`config.mk`:
```
export PLATFORM = ihp-sg13g2
export DESIGN_NAME = dmem_lsu_ctrl_flat
export DESIGN_NICKNAME = d
export VERILOG_FILES = /design/src/rtl/dmem_lsu_ctrl_if.sv /design/src/rtl/dmem_lsu_ctrl.sv /design/src/flat_wrapper.sv
export SDC_FILE = /design/constraint.sdc
export NUM_CORES = 1
export LEC_CHECK = 0
export ABC_CLOCK_PERIOD_IN_PS = 3700
export BUFFER_PORTS_ARGS = -buffer_cell sg13g2_buf_2
export CAP_MARGIN = 5
export CORE_ASPECT_RATIO = 0.8
export CORE_MARGIN = 20
export CORE_UTILIZATION = 57
export CTS_BUF_LIST = sg13g2_buf_2
export CTS_CLUSTER_DIAMETER = 40
export DETAILED_ROUTE_END_ITERATION = 6
export GPL_ROUTABILITY_DRIVEN = 0
export PLACE_DENSITY = 0.95
export SETUP_SLACK_MARGIN = 0.15
export SYNTH_ARGS = -nofsm -noshare
export SYNTH_HDL_FRONTEND = slang
export SYNTH_SLANG_ARGS = --single-unit
```
`constraint.sdc`:
```
create_clock -name clk -period 3.7 [get_ports clk]
set_input_delay 0.555 -clock clk [delete_from_list [all_inputs] [get_ports clk]]
set_output_delay 0.555 -clock clk [all_outputs]
set_load 0.01 [all_outputs]
```
`src/rtl/dmem_lsu_ctrl_if.sv`:
```
// Data-memory request/response bus between the LSU and the memory.
// The LSU is the master; the memory (or its model) is the slave.
interface dmem_lsu_ctrl_if;
  logic        dmem_req;
  logic        dmem_we;
  logic [31:0] dmem_addr;
  logic [3:0]  dmem_wmask;
  logic [31:0] dmem_wdata;
  logic        dmem_ready;
  logic        dmem_rvalid;
  logic [31:0] dmem_rdata;

  modport master (
    output dmem_req,
    output dmem_we,
    output dmem_addr,
    output dmem_wmask,
    output dmem_wdata,
    input  dmem_ready,
    input  dmem_rvalid,
    input  dmem_rdata
  );

  modport slave (
    input  dmem_req,
    input  dmem_we,
    input  dmem_addr,
    input  dmem_wmask,
    input  dmem_wdata,
    output dmem_ready,
    output dmem_rvalid,
    output dmem_rdata
  );
endinterface

```
`src/rtl/dmem_lsu_ctrl.sv`:
```
// Load/store sequencer between the MEM stage and a handshaked data memory.
// One access in flight; stalls the pipeline until completion or timeout.
module dmem_lsu_ctrl #(
  parameter int TIMEOUT = 64
) (
  input  logic        clk,
  input  logic        rst,
  input  logic        mem_op_valid,
  input  logic        mem_we,
  input  logic [1:0]  mem_size,
  input  logic        mem_unsigned,
  input  logic [31:0] mem_addr,
  input  logic [31:0] mem_wdata,
  output logic        stall,
  output logic        ld_valid,
  output logic [31:0] ld_data,
  output logic        misalign_err,
  output logic        bus_err,
  dmem_lsu_ctrl_if.master dmem
);

  localparam int CW = $clog2(TIMEOUT + 1);

  typedef enum logic [1:0] {
    IDLE,
    REQ,
    WAIT_R,
    DONE
  } state_t;

  state_t      state;
  logic [CW-1:0] cnt;
  logic [1:0]  off_q;
  logic [1:0]  size_q;
  logic        uns_q;

  logic        aligned;
  logic [3:0]  mask_c;
  logic [31:0] wdata_c;
  logic [31:0] shifted;
  logic [31:0] ext_c;
  logic        tmo;

  // Alignment check, byte mask and lane replication of the incoming op
  always_comb begin
    aligned = 1'b0;
    mask_c  = 4'b0000;
    wdata_c = mem_wdata;
    unique case (mem_size)
      2'b00: begin
        aligned = 1'b1;
        mask_c  = 4'b0001 << mem_addr[1:0];
        wdata_c = {4{mem_wdata[7:0]}};
      end
      2'b01: begin
        aligned = ~mem_addr[0];
        mask_c  = mem_addr[1] ? 4'b1100 : 4'b0011;
        wdata_c = {2{mem_wdata[15:0]}};
      end
      2'b10: begin
        aligned = (mem_addr[1:0] == 2'b00);
        mask_c  = 4'b1111;
        wdata_c = mem_wdata;
      end
      default: begin
        aligned = 1'b0;
        mask_c  = 4'b0000;
        wdata_c = mem_wdata;
      end
    endcase
  end

  // Lane extraction and sign/zero extension of the returned word
  always_comb begin
    shifted = dmem.dmem_rdata >> {off_q, 3'b000};
    ext_c   = shifted;
    unique case (size_q)
      2'b00:
        ext_c = {{24{~uns_q & shifted[7]}},
                 shifted[7:0]};
      2'b01:
        ext_c = {{16{~uns_q & shifted[15]}},
                 shifted[15:0]};
      default:
        ext_c = shifted;
    endcase
  end

  assign tmo = (cnt == CW'(TIMEOUT - 1));

  assign stall = ~rst &
    ((state == REQ) | (state == WAIT_R) |
     ((state == IDLE) & mem_op_valid & aligned));

  assign misalign_err = ~rst & (state == IDLE) &
    mem_op_valid & ~aligned;

  // Sequencer: accept, request, wait for data, complete
  always_ff @(posedge clk) begin
    if (rst) begin
      state         <= IDLE;
      cnt           <= '0;
      off_q         <= 2'b00;
      size_q        <= 2'b00;
      uns_q         <= 1'b0;
      ld_valid      <= 1'b0;
      bus_err       <= 1'b0;
      ld_data       <= '0;
      dmem.dmem_req   <= 1'b0;
      dmem.dmem_we    <= 1'b0;
      dmem.dmem_addr  <= '0;
      dmem.dmem_wmask <= 4'b0000;
      dmem.dmem_wdata <= '0;
    end else begin
      ld_valid <= 1'b0;
      bus_err  <= 1'b0;
      unique case (state)
        IDLE: begin
          if (mem_op_valid && aligned) begin
            off_q           <= mem_addr[1:0];
            size_q          <= mem_size;
            uns_q           <= mem_unsigned;
            cnt             <= '0;
            dmem.dmem_req   <= 1'b1;
            dmem.dmem_we    <= mem_we;
            dmem.dmem_addr  <= {mem_addr[31:2], 2'b00};
            dmem.dmem_wmask <= mem_we ? mask_c : 4'b0000;
            dmem.dmem_wdata <= wdata_c;
            state           <= REQ;
          end
        end
        REQ: begin
          cnt <= cnt + CW'(1);
          if (dmem.dmem_ready && dmem.dmem_we) begin
            dmem.dmem_req <= 1'b0;
            ld_valid      <= 1'b1;
            state         <= DONE;
          end else if (tmo) begin
            dmem.dmem_req <= 1'b0;
            ld_valid      <= 1'b1;
            bus_err       <= 1'b1;
            ld_data       <= '0;
            state         <= DONE;
          end else if (dmem.dmem_ready) begin
            dmem.dmem_req <= 1'b0;
            state         <= WAIT_R;
          end
        end
        WAIT_R: begin
          cnt <= cnt + CW'(1);
          if (dmem.dmem_rvalid) begin
            ld_data  <= ext_c;
            ld_valid <= 1'b1;
            state    <= DONE;
          end else if (tmo) begin
            ld_data  <= '0;
            ld_valid <= 1'b1;
            bus_err  <= 1'b1;
            state    <= DONE;
          end
        end
        DONE: begin
          state <= IDLE;
        end
        default: begin
          state <= IDLE;
        end
      endcase
    end
  end

endmodule
```
`src/flat_wrapper.sv`:
```
// flat-port wrapper written by rule: the top's interface ports become plain ports
module dmem_lsu_ctrl_flat 
#(
  parameter int TIMEOUT = 64
)
  (clk, rst, mem_op_valid, mem_we, mem_size, mem_unsigned, mem_addr, mem_wdata, stall, ld_valid, ld_data, misalign_err, bus_err, dmem_dmem_req, dmem_dmem_we, dmem_dmem_addr, dmem_dmem_wmask, dmem_dmem_wdata, dmem_dmem_ready, dmem_dmem_rvalid, dmem_dmem_rdata);
  dmem_lsu_ctrl_if dmem_i ();
  input  logic clk;
  input  logic rst;
  input  logic mem_op_valid;
  input  logic mem_we;
  input  logic [1:0] mem_size;
  input  logic mem_unsigned;
  input  logic [31:0] mem_addr;
  input  logic [31:0] mem_wdata;
  output logic stall;
  output logic ld_valid;
  output logic [31:0] ld_data;
  output logic misalign_err;
  output logic bus_err;
  output wire logic [$bits(dmem_i.dmem_req)-1:0] dmem_dmem_req;
  output wire logic [$bits(dmem_i.dmem_we)-1:0] dmem_dmem_we;
  output wire logic [$bits(dmem_i.dmem_addr)-1:0] dmem_dmem_addr;
  output wire logic [$bits(dmem_i.dmem_wmask)-1:0] dmem_dmem_wmask;
  output wire logic [$bits(dmem_i.dmem_wdata)-1:0] dmem_dmem_wdata;
  input wire logic [$bits(dmem_i.dmem_ready)-1:0] dmem_dmem_ready;
  input wire logic [$bits(dmem_i.dmem_rvalid)-1:0] dmem_dmem_rvalid;
  input wire logic [$bits(dmem_i.dmem_rdata)-1:0] dmem_dmem_rdata;
  assign dmem_dmem_req = dmem_i.dmem_req;
  assign dmem_dmem_we = dmem_i.dmem_we;
  assign dmem_dmem_addr = dmem_i.dmem_addr;
  assign dmem_dmem_wmask = dmem_i.dmem_wmask;
  assign dmem_dmem_wdata = dmem_i.dmem_wdata;
  assign dmem_i.dmem_ready = dmem_dmem_ready;
  assign dmem_i.dmem_rvalid = dmem_dmem_rvalid;
  assign dmem_i.dmem_rdata = dmem_dmem_rdata;
  dmem_lsu_ctrl #(.TIMEOUT(TIMEOUT)) u_core (.clk(clk), .rst(rst), .mem_op_valid(mem_op_valid), .mem_we(mem_we), .mem_size(mem_size), .mem_unsigned(mem_unsigned), .mem_addr(mem_addr), .mem_wdata(mem_wdata), .stall(stall), .ld_valid(ld_valid), .ld_data(ld_data), .misalign_err(misalign_err), .bus_err(bus_err), .dmem(dmem_i));
endmodule
```
Word level (Yosys, flattened, before mapping)
Cells that the tools add are included.
Widths: inputs -> output; s select.
{"block": "classes", "addsub": 1, "n_eq_ne": 11, "n_shift": 2, "muxes": 31, "n_bitwise": 14, "reduce_logical": 15}
{"cell": "$pmux 32 s2", "count": 3}
{"cell": "$mux 32", "count": 3}
{"cell": "$shr 32x5->32", "count": 1}
{"cell": "$pmux 7 s2", "count": 1}
{"cell": "$mux 2", "count": 6}
{"cell": "$pmux 4 s3", "count": 1}
{"cell": "$mux 1", "count": 9}
{"cell": "$and 1x1->1", "count": 8}
{"cell": "$logic_not 2->1", "count": 4}
{"cell": "$mux 4", "count": 2}
{"cell": "$pmux 2 s4", "count": 1}
{"cell": "$add 7x1->7 const B", "count": 1}
{"cell": "$eq 7x6->1 const B", "count": 1}
{"cell": "$mux 7", "count": 1}
{"cell": "$eq 2x1->1 const B", "count": 3}
{"cell": "$eq 2x2->1 const B", "count": 3}
{"cell": "$pmux 1 s2", "count": 3}
{"cell": "$reduce_and 2->1", "count": 3}
{"cell": "$reduce_and 3->1", "count": 2}
{"cell": "$reduce_bool 2->1", "count": 3}
{"cell": "$ne 2x2->1 const B", "count": 2}
{"cell": "$ne 4x3->1 const B", "count": 1}
{"cell": "$not 1->1", "count": 4}
{"cell": "$shl 1x2->4 const A", "count": 1}
{"cell": "other kinds (5)", "count": 7}
{"block": "totals", "ff_bits": 116, "input_bits": 105, "wordCells": 87}

Longest topological paths before layout
Gate-level depths: netlist (run 1).
{"block": "logic_depth", "depth_word": 5, "ltp_mapped": 9, "mapped_depth_nobuf": 5}

Worst setup path before layout (run 1)
Ideal clock, no wire load.
{"block": "synth_timing", "path_kind": "input -> output", "startpoint": "input rst", "endpoint": "output misalign_err", "t_arrival_ns": 1.030, "t_required_ns": 3.145, "setup_slack_ns": 2.115, "path_stages": 3, "path_buffers": 2, "path_cell_list": "buf_1 > buf_1 > nor4_1"}
{"block": "synth_via", "elab_chain_cells": 4}
{"item": "start, declared", "line": "flat_wrapper.sv:9", "source": "input logic rst;"}
{"item": "$not 1->1", "line": "dmem_lsu_ctrl.sv:95", "source": "assign misalign_err = ~rst & (state == IDLE) &"}
{"item": "$and 1x1->1 (2 in a row)", "line": "dmem_lsu_ctrl.sv:95"}
{"item": "$and 1x1->1", "line": "dmem_lsu_ctrl.sv:96", "source": "mem_op_valid & ~aligned;"}
{"item": "end, declared", "line": "flat_wrapper.sv:19", "source": "output logic misalign_err;"}
Every way passes these cells.

Worst setup path after layout (run 1)
{"block": "layout_timing", "startpoint": "input rst", "endpoint": "output stall"}
{"block": "layout_via", "elab_chain_cells": 2}
{"item": "$not 1->1", "line": "dmem_lsu_ctrl.sv:91", "source": "assign stall = ~rst &"}
{"item": "$and 1x1->1", "line": "dmem_lsu_ctrl.sv:91"}
{"item": "end, declared", "line": "flat_wrapper.sv:16", "source": "output logic stall;"}
Every way passes these cells.

==> impl_metrics.csv, run 1 <==
group,metric,value,unit
run_status,status,"finished, violations left",
run_status,violations,"fanout limit",
floorplanning,rows,31,
placed_design,post-place-ws,1.535,ns
global_route,gr-total-overflow,0,
pwr,swShare,20.29,%
floorplanning,design.core.area,18000,um^2
pwr,ir_drop,2.563,mV
placed_design,dp_hpwl,22.36,mm
critical_path,critPathLaunchType,"primary input",
global_route,grt_pass1_vias,6127,
sta,drv_slew,0,
floorplanning,die_area,31720,um^2
critical_path,r2r_start,"u_core.state[0]",
route,wl_per_cell,25.50,um
clock_tree,cts.sinks,116,
route,antenna_left,0,
floorplanning,taps,0,
floorplanning,start_util,60.23,%
synth,yosysTopAreaCell,"dfrbpq_1",
critical_path,path_delay_family,"buffers and inverters",
clock_tree,ctsHoldBuffers,0,
sta,holdWs,0.3010,ns
synth,synth-seq-area-share,52.42,%
clock_tree,cts_tree,"built",
pwr,switchingPower,0.0005524,W
clock_tree,numCtsBuffers,49,
global_route,grt_use_total,11.60,%
critical_path,critPathMaxStageDelay,0.22,ns
layout,mostFrequentLayoutCells,"buf_2, nand2_1, dfrbpq_1, tiehi, a21oi_1",
layout,layout_commonest_cell,"buf_2",
sta,max_freq,523.1,MHz
synth,yosysUniqueCellTypes,29,
layout,drive_gt1_share,24.23,%
pwr,internal_power,0.002170,W
synth,synth_area,10840,um^2
synth,syn_inst,683,
floorplanning,io_pins,211,
clock_tree,insertion_delay,0.42,ns
critical_path,path_class,"primary input to output port",
sta,fin_skew,0.02526,ns
synth,synth_seq_cells,116,
global_route,grt_pass1_wl,41.81,mm
critical_path,critPathSlowestCell,"buf_1",
sta,drv_fanout,1,
pwr,combPwrFrac,11.6,%
critical_path,crit_buf_inv,4,
sta,min_period,1.912,ns
layout,num_antenna_cells,0,
global_route,grt_start_max_net_pins,17,
sta,fin_crit_sh,51.67,%
layout,utilization,77.96,%
critical_path,crit_path_end_kind,"output port",
critical_path,crit_path_max_fanout,8,
clock_tree,clk_pin_slew,0.04,ns
clock_tree,cts_resized,0,
clock_tree,root_buffer,"buf_2",
pwr,p_per_area,194.0,nW/um^2
route,dr.first_iter.drc_count,330,
pwr,pwr-share-clk,22.5,%
floorplanning,die_w,194.2,um
clock_tree,clock_path_buffers,3,
job,maxCapViolCount,0,
sta,setup_tns,0,ns
route,num_vias,5882,
critical_path,critPathRequiredTime,3.14,ns
sta,max_slew_margin,80.55,%
synth,avgSynthCellArea,15.87,um^2
sta,setup_viol,0,
synth,ys.flop_type,"dfrbpq_1",
synth,yosys_warnings,1,
critical_path,critPathLaunch,"rst",
sta,worst_pin_slew,0.4878,ns
pwr,seq_power_share,65.9,%
layout,fin_nets,1168,
layout,syn_to_final_growth,29.44,%
placed_design,numPortBuffers,208,
route,drc,0,
min_path,hold_path_startpoint,"u_core.dmem.dmem_addr[21]",
route,drtPass1Iterations,5,
sta,hold_violations,0,
global_route,grt_antenna_before_repair,0,
critical_path,cp_cell_sequence,"buf_2, buf_1, buf_1, a21o_1, a21oi_1, buf_2",
route,vias_per_cell,5.482,
critical_path,crit_arrival,1.36,ns
synth,yosys-top-cells-area,"dfrbpq_1, nand2_1, a21oi_1, mux2_1, nor2_1",
floorplanning,fp.dieH,163.4,um
synth,yosysTopAreaCellShare,52.42,%
route,drt-total-wl,27.36,mm
sta,rsz0062_at_grt,"false",
clock_tree,postCtsSetupBuffers,0,
min_path,worstHoldPathType,"flop to flop",
clock_tree,htreeDepth,5,
pwr,cellLeakagePower,330.4,nW
sta,setup_ws,1.788,ns
==> cell usage after synthesis, drive strengths merged, types with 6 or more instances <==
master,n
nor3,33
nand2b,15
nor2b,29
dfrbpq,116
nand3b,12
mux2,31
o21ai,33
buf,57
nand2,149
a22oi,19
nand3,6
inv,15
nor2,49
a21oi,95
==> kinds of logic (layout without fill, tap and decap cells) <==
group | after synthesis | after routing | share of synthesized area (%)
AO/OA/AOI/OAI | 153 | 153 | 13.35
flip-flops | 116 | 116 | 52.42
XOR/XNOR | 5 | 5 | 0.6695
other | 2 | 118 | 0.1339
multiplexers | 31 | 31 | 5.189
AND/OR/NAND/NOR | 304 | 304 | 22.90
buffers and inverters | 72 | 346 | 5.339
==> metal layers <==
| layer | vias to the layer above | share of wire [%] | routed length [um] | track usage, % |
|---|---|---|---|---|
| Metal4 | 2 | 4.5 | 1225 | 0.3811 |
| Metal5 | - | 0.051 | 14 | 0 |
| Metal1 | 3023 | - | - | - |
| Metal3 | 183 | 44 | 12080 | 18.45 |
| Metal2 | 2674 | 51 | 14050 | 28.66 |
==> tightest hold or removal path, stage by stage, from the launching register on <==
cell and delay, ns:
dfrbpq_1 0.18, nand2_1 0.03, a21oi_1 0.05
==> stage by stage <==
stage / std cells / total power, W / instance area, um^2
after floorplan: 799 / 0.001992 / 11680
after global placement: 1012 / 0.002115 / 13520
after detailed placement: 1012 / 0.002127 / 13520
after CTS: 1073 / 0.002713 / 14030
after global routing: 1073 / 0.002818 / 14030
final: 1073 / 0.002723 / 14030
==> area by class of cell <==
class                           count  area, um^2
Clock buffer                       49       444.5
Fill cell                         778        3966
Inverter                           15       81.65
Clock inverter                     12       65.32
Timing Repair Buffer              270        2337
Sequential cell                   116        5683
Tie cell                          118       856.4
Multi-Input combinational cell    493        4565
==> worst paths after layout <==
check / slack, ns / depth (start not counted) / endpoint
worst max-delay path: 1.79 / 6 / stall
worst min-delay path: 0.30 / 2 / u_core.dmem.dmem_addr[21]
worst max register to register: 1.99 / 8 / u_core.dmem.dmem_addr[7]
worst min register to register: 0.30 / 2 / u_core.dmem.dmem_addr[21]
==> state kept, by name (all words and copies together), names as in the netlist <==
name / count
u_core.bus_err: 1
u_core.cnt: 7
u_core.state: 2
u_core.dmem.dmem_we: 1
u_core.dmem.dmem_wmask: 4
u_core.dmem.dmem_wdata: 32
u_core.dmem.dmem_addr: 30
u_core.size_q: 2
u_core.ld_data: 32
u_core.dmem.dmem_req: 1
u_core.uns_q: 1
u_core.off_q: 2
u_core.ld_valid: 1
==> power by group through the flow <==
| stage | logic [W] | clock network (W) | registers (W) |
|---|---|---|---|
| global route | 0.000349 | 0.000675 | 0.00179 |
| finish | 0.000316 | 0.000614 | 0.00179 |
| floorplan | 0.000172 | 0 | 0.00182 |
| global placement | 0.000299 | 0 | 0.00182 |
| detailed placement | 0.000310 | 0 | 0.00182 |
| CTS | 0.000311 | 0.000609 | 0.00179 |
No activity file was read; power rests on OpenSTA's default activity.
==> inputs of run 2 (changes only) <==
Settings changed: ABC_CLOCK_PERIOD_IN_PS 3700 to 1800, CORE_UTILIZATION 57 to 53, PLACE_DENSITY 0.95 to 0.9.
Clock period 3.7 ns to 1.8 ns, I/O delays scaled along.
==> impl_metrics.csv, run 2 (synthesized netlist as in run 1, its figures left out) <==
group,metric,value,unit
run_status,status,"finished, violations left",
run_status,violations,"fanout limit",
placed_design,dp_hpwl,21.84,mm
sta,holdWs,0.04712,ns
global_route,grt_pass1_vias,6087,
sta,drv_fanout,1,
placed_design,post-place-ws,0.3204,ns
critical_path,r2r-end,"u_core.ld_data[0]",
sta,min_period,1.487,ns
clock_tree,insertion_delay,0.43,ns
floorplanning,taps,0,
route,wl_per_cell,26.54,um
min_path,holdPathStages,3,
critical_path,critPathLaunchType,"flop",
sta,max_slew_margin,84.73,%
critical_path,crit_path_max_fanout,8,
critical_path,crit_path_end_kind,"flop",
global_route,grt_pass1_wl,41.34,mm
route,drc,0,
min_path,hold_path_startpoint,"mem_addr[27]",
sta,rsz0062_at_grt,"false",
min_path,worstHoldPathType,"primary input to flop",
floorplanning,design.core.area,19880,um^2
layout,reg_top3,"u_core.dmem.dmem_wdata x32, u_core.ld_data x32, u_core.dmem.dmem_addr x30",
critical_path,critPathRequiredTime,2.09,ns
critical_path,reg2reg_depth,7,
clock_tree,clk_pin_slew,0.06,ns
critical_path,cp_cell_sequence,"buf_1, nor2b_1, a21o_1, a21oi_1, buf_1, a22oi_1, inv_1",
clock_tree,cts_tree,"built",
placed_design,dpl_cell_area,13590,um^2
global_route,grt_start_max_net_pins,17,
layout,num_antenna_cells,0,
route,vias_per_cell,5.635,
clock_tree,cts.sinks,116,
pwr,cellLeakagePower,411.1,nW
placed_design,numPortBuffers,208,
route,antenna_left,0,
floorplanning,fp.dieH,167.9,um
sta,max_freq,672.4,MHz
critical_path,critical_path.most_common_cell,"buf_1",
sta,setup_ws,0.3128,ns
critical_path,path_delay_family,"compound AO/OA/AOI/OAI gates",
route,dr.first_iter.drc_count,487,
layout,final_area,14610,um^2
critical_path,critPathMaxStageDelay,0.31,ns
critical_path,r2r_start,"u_core.state[1]",
floorplanning,die_area,33570,um^2
critical_path,crit_buf_inv,3,
clock_tree,postCtsSetupBuffers,0,
sta,fin_skew,0.02988,ns
critical_path,r2r_setup_slack,0.31,ns
layout,fill_cells,931,
floorplanning,io_pins,211,
critical_path,worstSetupPathDepth,7,
floorplanning,die_w,199.9,um
critical_path,path_class,"flop to flop",
global_route,grt_antenna_before_repair,0,
clock_tree,numCtsBuffers,49,
layout,fin_nets,1206,
layout,syn_to_final_growth,34.80,%
sta,setup_viol,0,
sta,fin_crit_sh,82.62,%
route,num_vias,6260,
sta,hold_violations,0,
global_route,gr-total-overflow,0,
sta,setup_tns,0,ns
clock_tree,clock_path_buffers,3,
floorplanning,rows,33,
critical_path,critPathSlowestCell,"a21oi_1",
layout,layout_commonest_cell,"buf_2",
clock_tree,htreeDepth,5,
sta,worst_pin_slew,0.3828,ns
layout,mostFrequentLayoutCells,"buf_2, nand2_1, dfrbpq_1, tiehi, a21oi_1",
layout,drive_gt1_share,23.76,%
clock_tree,root_buffer,"buf_2",
min_path,hold_end,"u_core.dmem.dmem_addr[27]",
route,drt-total-wl,29.49,mm
job,maxCapViolCount,0,
floorplanning,start_util,54.54,%
pwr,p_per_area,389.9,nW/um^2
pwr,ir_drop,9.315,mV
global_route,grt_use_total,10.69,%
critical_path,crit_arrival,1.78,ns
route,drtPass1Iterations,5,
sta,drv_slew,0,
[run 2: where the power goes]
group / total, W / internal [W] / switching, W
logic: 0.000703 / 0.000315 / 0.000388
registers: 0.00369 / 0.00363 / 0.0000547
clock network: 0.00131 / 0.000554 / 0.000753
[run 2: area by class of cell]
class / count / area, um^2 / area share [%]
Tie cell: 118 / 856.4 / 5.860
Clock inverter: 12 / 65.32 / 0.4470
Multi-Input combinational cell: 493 / 4569 / 31.26
Timing Repair Buffer: 308 / 2914 / 19.94
Inverter: 15 / 81.65 / 0.5587
Clock buffer: 49 / 444.5 / 3.042
Sequential cell: 116 / 5683 / 38.89
[run 2: worst register-to-register path: stages (launching register included)]
cell and delay, ns:
dfrbpq_1 0.26, buf_1 0.13, nor2b_1 0.10, a21o_1 0.12, a21oi_1 0.31, buf_1 0.24
a22oi_1 0.12, inv_1 0.05
[run 2: worst max-delay path by stage]
| stage | start | endpoint | slack (ns) |
|---|---|---|---|
| after floorplan | rst | u_core.ld_data[23] | 0.57 |
| after global placement | mem_addr[1] | u_core.dmem.dmem_wdata[31] | 0.40 |
| after detailed placement | mem_addr[0] | u_core.dmem.dmem_wdata[20] | 0.32 |
| after CTS | u_core.state[0] | misalign_err | 0.23 |
| after global routing | u_core.state[1] | misalign_err | 0.22 |
| final | u_core.state[1] | u_core.ld_data[0] | 0.31 |
[run 2: through the flow]
| stage | power (W) | std cells | util (%) |
|---|---|---|---|
| 2_1_floorplan | 0.004095 | 799 | - |
| 3_3_place_gp | 0.004359 | 1019 | 68.38 |
| 3_5_place_dp | 0.004375 | 1019 | 68.38 |
| 4_1_cts | 0.005596 | 1081 | 71.03 |
| 5_1_grt | 0.005898 | 1111 | 73.51 |
| 6_report | 0.005698 | 1111 | 73.51 |
[run 2: repair_timing]
action | CTS | global route
gates resized for setup | 0 | 1
endpoints found under the hold margin | 1 | 30
setup endpoints to repair | 0 | 1
hold buffers | 1 | 30
[run 2: per-layer routing]
metal   track usage [%]  vias to the layer above  wire [um]
Metal1                -                     3098          -
Metal2            26.71                     2882      15210
Metal3            16.95                      278      12010
Metal4           0.1052                        2       2263
Metal5                0                        -         12
